$ cat src/rtl/oddeven_pkg.sv
`default_nettype none
// ============================================================================
//  Module      : oddeven_pkg
//  Description : Shared definitions for the odd/even stride counter:
//                mode encodings, direction constants and the mode type.
//  Revision    : 1.0 - initial parametrised release
// ============================================================================
package oddeven_pkg;

   // Counting modes as presented on the 2-bit mode input
   typedef enum logic [1:0] {
      MODE_EVEN = 2'b00,
      MODE_ODD  = 2'b01,
      MODE_ALL  = 2'b10,
      MODE_RSVD = 2'b11
   } mode_t;

   localparam logic DIR_UP   = 1'b1;
   localparam logic DIR_DOWN = 1'b0;

endpackage
`default_nettype wire

$ cat src/rtl/oddeven_next_val.sv
`default_nettype none
// ============================================================================
//  Module      : oddeven_next_val
//  Description : Combinational next-value generator for the stride counter.
//                Picks a step of 1 or 2 from mode and current parity, applies
//                it in the requested direction and reports boundary crossing.
//  Config      : ODDEVEN_STRIDE_SAT_EN defined -> clamp at the mode limits
//                and raise limit instead of wrapping.
//  Ports       : count      - current counter value
//                mode       - counting mode (EVEN/ODD/ALL/RSVD)
//                dir        - 1 up, 0 down
//                next_count - value after one enabled step
//                crossed    - modular wrap happened (wrapping build only)
//                limit      - step was clamped at a limit (saturating build)
//  Revision    : 1.0 - initial parametrised release
// ============================================================================
module oddeven_next_val
   import oddeven_pkg::*;
#(
   parameter int WIDTH = 16
) (
   input  logic [WIDTH-1:0] count,
   input  mode_t            mode,
   input  logic             dir,
   output logic [WIDTH-1:0] next_count,
   output logic             crossed,
   output logic             limit
);

   logic [WIDTH-1:0] w_step;
   // One extra bit to catch carry (up) or borrow (down)
   logic [WIDTH:0]   w_sum;
`ifdef ODDEVEN_STRIDE_SAT_EN
   logic [WIDTH-1:0] w_hi;
   logic [WIDTH-1:0] w_lo;
`endif

   always_comb begin
      // A count whose parity disagrees with the mode moves by 1 to realign
      case (mode)
         MODE_ALL:  w_step = WIDTH'(1);
         MODE_EVEN: w_step = count[0] ? WIDTH'(1) : WIDTH'(2);
         MODE_ODD:  w_step = count[0] ? WIDTH'(2) : WIDTH'(1);
         default:   w_step = '0;
      endcase

      if (dir == DIR_UP)
         w_sum = {1'b0, count} + {1'b0, w_step};
      else
         w_sum = {1'b0, count} - {1'b0, w_step};

`ifdef ODDEVEN_STRIDE_SAT_EN
      w_hi = (mode == MODE_EVEN) ? {{(WIDTH-1){1'b1}}, 1'b0} : {WIDTH{1'b1}};
      w_lo = (mode == MODE_ODD)  ? WIDTH'(1) : '0;
      crossed = 1'b0;
      // Any crossing lands on the limit of the travel direction; this also
      // pulls an out-of-range realign (e.g. EVEN up from all-ones) inward.
      if (w_sum[WIDTH]) begin
         next_count = (dir == DIR_UP) ? w_hi : w_lo;
         limit      = 1'b1;
      end else begin
         next_count = w_sum[WIDTH-1:0];
         limit      = 1'b0;
      end
`else
      next_count = w_sum[WIDTH-1:0];
      crossed    = w_sum[WIDTH];
      limit      = 1'b0;
`endif
   end

endmodule
`default_nettype wire

$ cat src/rtl/oddeven_stride_counter.sv
`default_nettype none
// ============================================================================
//  Module      : oddeven_stride_counter
//  Description : Parametrised odd/even/all-integer up/down counter with
//                clock enable, parity-forcing parallel load and a registered
//                wrap (or saturation-limit) indication.
//  Config      : ODDEVEN_STRIDE_SAT_EN defined -> count saturates at the mode
//                limits and wrap becomes a level while a step is blocked.
//  Ports       : clk      - rising-edge clock
//                reset_n  - synchronous active-low reset
//                en       - count enable
//                mode     - 00 EVEN, 01 ODD, 10 ALL, 11 hold
//                dir      - 1 up, 0 down
//                load     - parallel load strobe (beats en)
//                load_val - load value, parity forced by mode
//                count    - registered count
//                wrap     - registered wrap pulse / limit flag
//  Revision    : 1.0 - initial parametrised release
// ============================================================================
module oddeven_stride_counter
   import oddeven_pkg::*;
#(
   parameter int WIDTH = 16
) (
   input  logic             clk,
   input  logic             reset_n,
   input  logic             en,
   input  logic [1:0]       mode,
   input  logic             dir,
   input  logic             load,
   input  logic [WIDTH-1:0] load_val,
   output logic [WIDTH-1:0] count,
   output logic             wrap
);

   logic [WIDTH-1:0] r_count;
   logic             r_wrap;
   mode_t            w_mode;
   logic [WIDTH-1:0] w_next;
   logic             w_crossed;
   logic             w_limit;
   logic [WIDTH-1:0] w_load_val;

   assign w_mode = mode_t'(mode);

   oddeven_next_val #(
      .WIDTH (WIDTH)
   ) u_next_val (
      .count      (r_count),
      .mode       (w_mode),
      .dir        (dir),
      .next_count (w_next),
      .crossed    (w_crossed),
      .limit      (w_limit)
   );

   // Loaded value takes the parity of the current mode
   always_comb begin
      case (w_mode)
         MODE_ODD:  w_load_val = load_val | WIDTH'(1);
         MODE_EVEN: w_load_val = load_val & ~WIDTH'(1);
         default:   w_load_val = load_val;
      endcase
   end

   always_ff @(posedge clk) begin
      if (!reset_n) begin
         r_count <= (w_mode == MODE_ODD) ? WIDTH'(1) : '0;
         r_wrap  <= 1'b0;
      end else if (load) begin
         r_count <= w_load_val;
         r_wrap  <= 1'b0;
      end else if (en && (w_mode != MODE_RSVD)) begin
         r_count <= w_next;
         // Only one of these can be set, depending on the build
         r_wrap  <= w_crossed | w_limit;
      end else begin
         r_wrap  <= 1'b0;
      end
   end

   assign count = r_count;
   assign wrap  = r_wrap;

endmodule
`default_nettype wire

$ cat config.mk
export PLATFORM = asap7
export DESIGN_NAME = oddeven_stride_counter
export DESIGN_NICKNAME = d
export VERILOG_FILES = /design/src/rtl/oddeven_pkg.sv /design/src/rtl/oddeven_next_val.sv /design/src/rtl/oddeven_stride_counter.sv
export SDC_FILE = /design/constraint.sdc
export NUM_CORES = 1
export LEC_CHECK = 0
export ABC_AREA = 1
export BUFFER_PORTS_ARGS = -buffer_cell BUFx2_ASAP7_75t_R
export CAP_MARGIN = 20
export CORE_MARGIN = 0.5
export CORE_UTILIZATION = 58
export CORNER = TC
export DETAILED_ROUTE_END_ITERATION = 10
export PLACE_DENSITY = 0.87
export SETUP_SLACK_MARGIN = 20.0
export SYNTH_ARGS = -nofsm -noshare
export SYNTH_HDL_FRONTEND = slang
export SYNTH_HIERARCHICAL = 1
export SYNTH_MINIMUM_KEEP_SIZE = 0
export SYNTH_SLANG_ARGS = --single-unit
$ cat constraint.sdc
# times in ps, capacitances in fF
create_clock -name clk -period 560 [get_ports clk]
set_clock_uncertainty 20 [all_clocks]
set_input_delay 112 -clock clk [delete_from_list [all_inputs] [get_ports clk]]
set_output_delay 112 -clock clk [all_outputs]
set_load 1 [all_outputs]
# After elaboration in Yosys (flattened, before gate mapping)
# Cells that the tools add are included.
dict set report totals {
  wordCells 22
  ff_bits 17
  out_inout_bits 17
  inputBits 23
}
dict set report classes {
  reduce_logical 3
  addsub 2
  n_bitwise 2
  mux 9
  eq_ne 4
}
# op count
set ops {}
lappend ops {{$mux 16} 3}
lappend ops {{$pmux 16 s3} 1}
lappend ops {{$add 16x16->17} 1}
lappend ops {{$mux 17} 1}
lappend ops {{$sub 16x16->17} 1}
lappend ops {{$mux 2} 2}
lappend ops {{$ne 3x1->1 const B} 1}
lappend ops {{$reduce_or 3->1} 1}
lappend ops {{$eq 2x1->1 const B} 1}
lappend ops {{$eq 2x2->1 const B} 1}
lappend ops {{$logic_not 2->1} 1}
lappend ops {{$ne 2x2->1 const B} 1}
lappend ops {{$not 1->1} 2}
lappend ops {{$pmux 1 s2} 1}
lappend ops {{$logic_and 1x1->1} 1}
lappend ops {{$mux 1} 1}

# Logic depth before layout (Yosys ltp)
# Gate-level depths: netlist of run 1.
dict set report logic_depth {
  depth_word 7
  mapped_depth 14
  depth_no_buf 14
}

# Hierarchy
# Netlist of run 1, hierarchy kept.
# module n_inst area_per_inst_um2 seq_area_each_um2 cells_per_inst
set by_module_without_submodules {}
lappend by_module_without_submodules {oddeven_next_val 1 15.936 0.000 162}
lappend by_module_without_submodules {oddeven_stride_counter 1 13.938 4.957 103}

# Least setup slack after synthesis of run 1
# Ideal clock, no wire load.
dict set report synth_path {
  path_type {input to register}
  startpoint {input port mode[0]}
  endpoint {register r_count[10], in the netlist count[10]}
  t_arrival_ps 416.3
  t_required_ps 518.7
  cell_stages 12
  slack_ps 102.4
  path_buffers 1
  path_cell_list {AOI21x1 INVx2 BUFx2 OA21x2 FAx1 NAND3x1 NAND2x1 AOI21x1 OAI21x1 XOR2x2 AOI22x1 OAI21x1}
}
dict set report synth_between {
  elab_chain_cells 7
  word_cells_on_any_way 13
  cone_classes {2 x add/sub; 4 x eq/ne; 5 x mux; 2 x reduce/logical}
}
# item line_no
set synth_rtl {}
lappend synth_rtl {{start, declared} oddeven_stride_counter.sv:28} ;# input logic [1:0] mode,
lappend synth_rtl {{$eq 2x1->1, or another cell as far along} oddeven_next_val.sv:40} ;# case (mode)
lappend synth_rtl {{$pmux 16 s3 *} oddeven_next_val.sv:40}
lappend synth_rtl {{$sub 16x16->17 or $add 16x16->17 (tied branches)} {oddeven_next_val.sv:50, oddeven_next_val.sv:48}}
lappend synth_rtl {{$mux 17 *} oddeven_next_val.sv:47} ;# if (dir == DIR_UP)
lappend synth_rtl {{via w_next[10]} oddeven_stride_counter.sv:39} ;# logic [WIDTH-1:0] w_next;
lappend synth_rtl {{$mux 16 *} oddeven_stride_counter.sv:73} ;# end else if (en && (w_mode != MODE_RSVD)) begin
lappend synth_rtl {{$mux 16 *} oddeven_stride_counter.sv:70} ;# end else if (load) begin
lappend synth_rtl {{$mux 16 *} oddeven_stride_counter.sv:67} ;# if (!reset_n) begin
lappend synth_rtl {{end signal, assigned} oddeven_stride_counter.sv:68} ;# r_count <= (w_mode == MODE_ODD) ? WIDTH'(1) : '0;
lappend synth_rtl {{end signal, assigned} oddeven_stride_counter.sv:71} ;# r_count <= w_load_val;
lappend synth_rtl {{end signal, assigned} oddeven_stride_counter.sv:74} ;# r_count <= w_next;
lappend synth_rtl {{end, declared} oddeven_stride_counter.sv:36} ;# logic [WIDTH-1:0] r_count;
# The timed path passes the listed nets; every way through them passes the cells marked *. The select of a mux whose other input is x is not followed.
# A chain may end at the register's enable or synchronous reset.

# Worst setup path after layout of run 1
# Ends and elaborated chain as after synthesis.

==> results of run 1 <==
-- registers in the layout, summed over array words and instances, names as in the netlist --
signal  count
wrap        1
count      16
-- worst max path at each step --
stage / cells past startpoint / slack [ps] / to / from
after floorplan: 12 / 102 / count[10] / mode[0]
after global placement: 13 / 106 / count[10] / mode[0]
after detailed placement: 13 / 98 / count[10] / mode[0]
after CTS: 13 / 150 / count[10] / mode[0]
after global routing: 13 / 133 / count[10] / mode[0]
final: 13 / 150 / count[10] / mode[0]
-- metal layers --
metal	global-route usage	part of all wire	vias to the layer above	routed length, µm
M1	-	-	898	-
M2	0.228	0.40	1100	192
M3	0.193	0.50	93	239
M4	0.0180	0.065	29	31
M5	0.0293	0.033	0	16
M6	0	0	0	0
M7	0	0	-	0
-- area by class of cell --
| class | instances | area, µm² | share of cell area |
|---|---|---|---|
| tie | 1 | 0.0437 | 0.00128 |
| multi-input combinational | 184 | 21.6 | 0.633 |
| clock buffer | 4 | 0.423 | 0.0124 |
| inverter | 55 | 2.45 | 0.0719 |
| sequential | 17 | 4.96 | 0.145 |
| timing repair buffer | 42 | 3.11 | 0.0911 |
| tap | 52 | 1.52 | 0.0445 |
-- layout by cell type (no fill, tap or decap), types with 2 or more instances in the layout --
cell type and n:
AOI21x1 15, BUFx2 42, INVx1 53, OAI21x1 27
NAND2x1 40, XOR2x2 26, NOR2x1 14, XNOR2x2 2
DFFHQNx1 17, BUFx3 3, OA21x2 5, AO21x1 14
AND2x2 5, NAND3x1 3, AOI22x1 15, NAND2x2 12
-- cells by family (layout without fill, tap and decap cells) --
family,Yosys count,after routing,synth area share
flip-flops,17,17,0.166
buffers and inverters,63,101,0.110
adder cells (fa/ha/maj),1,1,0.00683
AND/OR/NAND/NOR,77,77,0.258
AO/OA/AOI/OAI,77,77,0.301
XOR/XNOR,29,29,0.156
other,1,1,0.00146
-- worst min-delay path, stage by stage, from the launching register on --
cell	delay, ps
DFFHQNx1	53
INVx1	13
NAND2x1	15
OAI21x1	8
-- power by group through the flow --
stage,registers (µW),logic [µW],clock network [µW]
4_1_cts,45.1,111,25.7
6_report,45.1,111,25.3
3_3_place_gp,46.7,110,0
3_5_place_dp,46.7,111,0
2_1_floorplan,46.6,95.3,0
5_1_grt,45.3,116,26.7
-- metrics by stage --
step | utilization | setup WS, ps | instances | total power, µW
after global placement | 0.672 | 106 | 351 | 157
after CTS | 0.681 | 150 | 355 | 182
after global routing | 0.681 | 133 | 355 | 188
final | 0.681 | 150 | 355 | 181
after detailed placement | 0.672 | 98.0 | 351 | 157
after floorplan | - | 102 | 265 | 142
==> summary.txt, run 1 <==
Cells after Synth: 265
TritonCTS clock tree: built
Layout area overhead: 14.1%
Pin count of the biggest net entering global routing: 19
Core area: 50.0 µm²
Vias post-DR: 2120
Worst reg2reg path endpoint: count[10]
Hold Slack: 49.4 ps
CTS Sinks: 17
Hold bufs inserted after CTS: 0
Layout cell share with drive strength beyond 1: 0.330
Nets: 328
Cell Pwr Density: 5320 nW/µm²
Top cell type's share of synthesized area: 0.166
First-pass iteration count of the detailed router: 3
Post-Syn Area: 29.9 µm²
Routed length per placed instance: 1.35 µm
Clock Power Share: 0.140
Post-synth ARST share: 0
Vias per cell: 5.97
Port bufs: 39
Setup Viol. Count Final: 0
Internal Power: 105 µW
Ys Warns: 33
WP buf/inv: 2
Max-slew violations: 0
Crit Path Class: in -> reg
Reg-to-reg slack, setup: 172 ps
Die area: 66.8 µm²
HP Start: count[15]
Cell with the biggest individual delay on the critical path: NAND3x1
Vias in the first global route: 2086
Seq/Total Area, Yosys: 0.166
Die Y: 8.18 µm
Slew HR: 0.717
Crit path launch type: primary input
CP top delay family: simple AND/OR/NAND/NOR gates
Prevailing post-synth register cell: DFFHQNx1
Gr ovfl total: 0
Cell chain of the critical path: BUFx2 -> INVx1 -> NAND2x1 -> NAND2x1 -> OA21x2 -> FAx1 -> NAND3x1 -> NAND2x1 -> AOI21x1 -> OAI21x1 -> XOR2x2 -> AOI22x1 -> OAI21x1
Clock Latency Late Sink: 46 ps
Worst-path clk slew: 34 ps
H-tree levels: 1
CTS Buffer Depth: 2
CTS Root Cell: BUFx2
CP peak stage delay: 39 ps
TNS Setup: 0 ps
Die Wd: 8.18 µm
Fin crit share: 0.733
Synth top area cells: DFFHQNx1 17%, XOR2x2 14%, NAND2x1 12%
Min-delay worst type: reg -> reg
Max VDD drop: 1200 µV
Drt initial violations: 53
Filler cell count: 265
Setup crit end kind: flip-flop
Sequential Power Share: 0.249
#FFs+latches synth: 17
Post-Syn Nets: 289
Antenna Nets Post-Route: 0
Post-cts sizing count: 0
Max frequency: 2.44 GHz
Minimum clock period: 410 ps
Measured slew at the worst slew-check pin: 90.5 ps
Post-DP HPWL: 408 µm
Final instance area: 34.1 µm²
Hold EP: count[15]
Initial Utilization: 0.597
Comb power frac: 0.611
# IOs: 40
Total GRT Usage: 0.0968
P_leak: 0.0269 µW
Critical Path Fanout Max: 6
Synth cell types: 26
Final wirelength: 479 µm
CP required: 572 ps
Num rows: 26
Area leader, netlist: DFFHQNx1
DRC viols: 0
Max-Cap Viols: 0
First-pass GRT wire length: 839 µm
Top cell by count, worst path: NAND2x1
Final hold violations: 0
Post-Syn Area per Cell: 0.113 µm²
Total setup buffers inserted after CTS: 0
Placed cell area: 33.7 µm²
CTS Buf Count: 3
Critical R2R Launch: count[0]
Switching portion of total power: 0.421
Outcome: completed
Cells on worst reg2reg path: 12
Cell with the most instances after synthesis: INVx1
P_sw: 76.3 µW
GP Congestion: 0.489
Unrepaired setup endpoints after global routing: false
Hold Path Stages: 3
Critical Path AT: 422 ps
Commonest cells post-synth: 53 x INVx1, 40 x NAND2x1, 27 x OAI21x1
Diode count: 0
(Power assumes the default switching activity.)
==> run 2, diff against run 1 <==
- CORE_UTILIZATION: 58 -> 52
- PLACE_DENSITY: 0.87 -> 0.83
- clock period: 560 -> 360 ps (I/O delays scaled with it)
==> run 2 against run 1 <==
Compared with the run above:
- global-route usage is 0.20 points higher
- utilization is 1.7 points higher
- wire length is 18% higher
- critical path type is now reg -> reg
==> summary.txt, run 2 (same netlist as run 1, synthesis figures left out) <==
Measured slew at the worst slew-check pin: 91.3 ps (+0.765 ps)
Reg-to-reg slack, setup: 3 ps (-170 ps)
PnR worst setup slack: 2.87 ps (-147 ps)
Diode count: 0 (unchanged)
Antenna Nets Post-Route: 0 (unchanged)
Unrepaired setup endpoints after global routing: true
First-pass iteration count of the detailed router: 3 (unchanged)
Top sig layer: M5
Final wirelength: 565 µm (+18%)
Die area: 73.6 µm² (+10%)
Vias per cell: 6.01 (+0.60%)
Routed length per placed instance: 1.41 µm (+4.7%)
Num rows: 27 (+3.8%)
Die Wd: 8.58 µm (+4.9%)
CP required: 373 ps (-199 ps)
CTS Buffer Depth: 2 (unchanged)
Worst reg2reg path endpoint: count[12]
Max-Cap Viols: 0 (unchanged)
Number of flip-flops in the largest register: 16 (unchanged)
Clock Latency Late Sink: 46 ps (about the same)
Critical Path AT: 370 ps (-52 ps)
Max VDD drop: 2080 µV (+72%)
First-pass GRT wire length: 958 µm (+14%)
Total GRT Usage: 0.0988 (+0.00200)
Setup crit end: count[12]
Core area: 54.7 µm² (+9.4%)
Pre-CTS setup slack: -29.4 ps (-127 ps)
Minimum clock period: 357 ps
Most common cell after layout, fill and taps aside: INVx1
TritonCTS clock tree: built
Critical R2R Launch: count[0]
GP Congestion: 0.514 (+5.1%)
Drt initial violations: 30 (-43%)
Min-delay worst type: in -> reg
Commonest non-fill, non-tap cells in the layout: 51 x INVx1, 43 x BUFx2, 40 x BUFx3, 39 x NAND2x1, 27 x OAI21x1
P_leak: 0.0329 µW (+22%)
CTS Root Cell: BUFx2
H-tree levels: 1 (unchanged)
Layout area overhead: 27.9%
Crit path launch type: flip-flop
Outcome: completed
TNS Setup: 0 ps (unchanged)
DR WL M4: 41 µm (+32%)
Vias in the first global route: 2352 (+13%)
Wl on M2: 211 µm (+9.9%)
Setup crit start: count[0]
Total power: 306 µW (+69%)
Crit Path Class: reg -> reg
Post-DP HPWL: 458 µm (+12%)
Die Y: 8.58 µm (+4.9%)
Pin count of the biggest net entering global routing: 32 (+13)
Initial Utilization: 0.546 (-0.0511)
DRC viols: 0 (unchanged)
Worst-path clk slew: 32 ps (-2 ps)
Routed wl M3: 291 µm (+22%)
Final hold violations: 0 (unchanged)
# IOs: 40 (unchanged)
Slew HR: 0.715 (-0.00239)
Cells on worst reg2reg path: 14 (+2)
Gr ovfl total: 0 (unchanged)
CTS Sinks: 17 (unchanged)
Setup crit end kind: flip-flop
CTS Buf Count: 3 (unchanged)
Cell Pwr Density: 8020 nW/µm² (+51%)
Final Util: 0.698 (+0.0172)
Critical Path Fanout Max: 3 (-3)
Layout cell share with drive strength beyond 1: 0.422 (+0.0919)
Nets: 371 (+13%)
Max-slew violations: 0 (unchanged)
Final instance area: 38.2 µm² (+12%)
Fin crit share: 0.992
Max frequency: 2.80 GHz
Setup Viol. Count Final: 0 (unchanged)
Port bufs: 39 (unchanged)
Placed cell area: 37.1 µm² (+10%)
Vias post-DR: 2403 (+13%)
==> run 2: cell types whose count changed in the layout (fill, tap and decap cells not counted), sizes merged <==
cell  previous run  this run
BUF             46        89
==> run 2: worst min path at each step <==
stage / slack, ps / end / startpoint / cells after the start
2_1_floorplan: 51 / count[0] / count[0] / 3
3_3_place_gp: 50 / count[15] / count[15] / 3
3_5_place_dp: 52 / count[15] / count[15] / 3
4_1_cts: 22 / count[4] / load_val[4] / 3
5_1_grt: 20 / count[15] / load_val[15] / 3
6_report: 23 / count[12] / load_val[12] / 3
==> run 2: layout make-up <==
cell class,instances,area [µm²]
sequential,17,4.96
tap,54,1.57
tie,1,0.0437
inverter,55,2.48
clock buffer,4,0.292
timing repair buffer,85,7.22
fill,266,16.5
multi-input combinational,184,21.6
==> run 2: layer usage <==
layer,global-route usage,up-vias
M4,0.0143,28
M5,0.0368,0
M6,0,0
M3,0.205,122
M2,0.219,1268
M1,-,985
M7,0,-
==> run 2: power by group <==
| part | switching, µW | leakage [µW] | internal [µW] |
|---|---|---|---|
| combinational | 105 | 0.0287 | 101 |
| clock | 19.1 | 0.000273 | 11.4 |
| sequential | 2.24 | 0.00386 | 68.0 |
==> run 2: per-stage QoR <==
stage          hold slack (ps)  cells
6_report                  23.3    400
5_1_grt                   20.5    400
4_1_cts                   22.1    397
3_5_place_dp              52.3    388
3_3_place_gp              50.2    388
2_1_floorplan             51.2    265
==> run 2: repair_timing <==
action / in CTS / in global routing
endpoints found under the hold margin: 0 / 0
gates resized for setup: 3 / 1
hold buffers: 0 / 0
setup buffers: 5 / 3
setup endpoints to repair: 5 / 8
pin swaps: 11 / 28
==> run 2: worst max-delay path, stage by stage, from the launching register on <==
cell      delay, ps
DFFHQNx1         57
INVx2            16
INVx2            11
NAND2x2          12
NAND2x1          13
OA21x2           28
FAx1             33
BUFx3            29
NAND2x1           9
OA21x2           25
OAI21x1          14
AOI21x1          12
XOR2x2           36
AOI22x1          11
OAI21x1          16
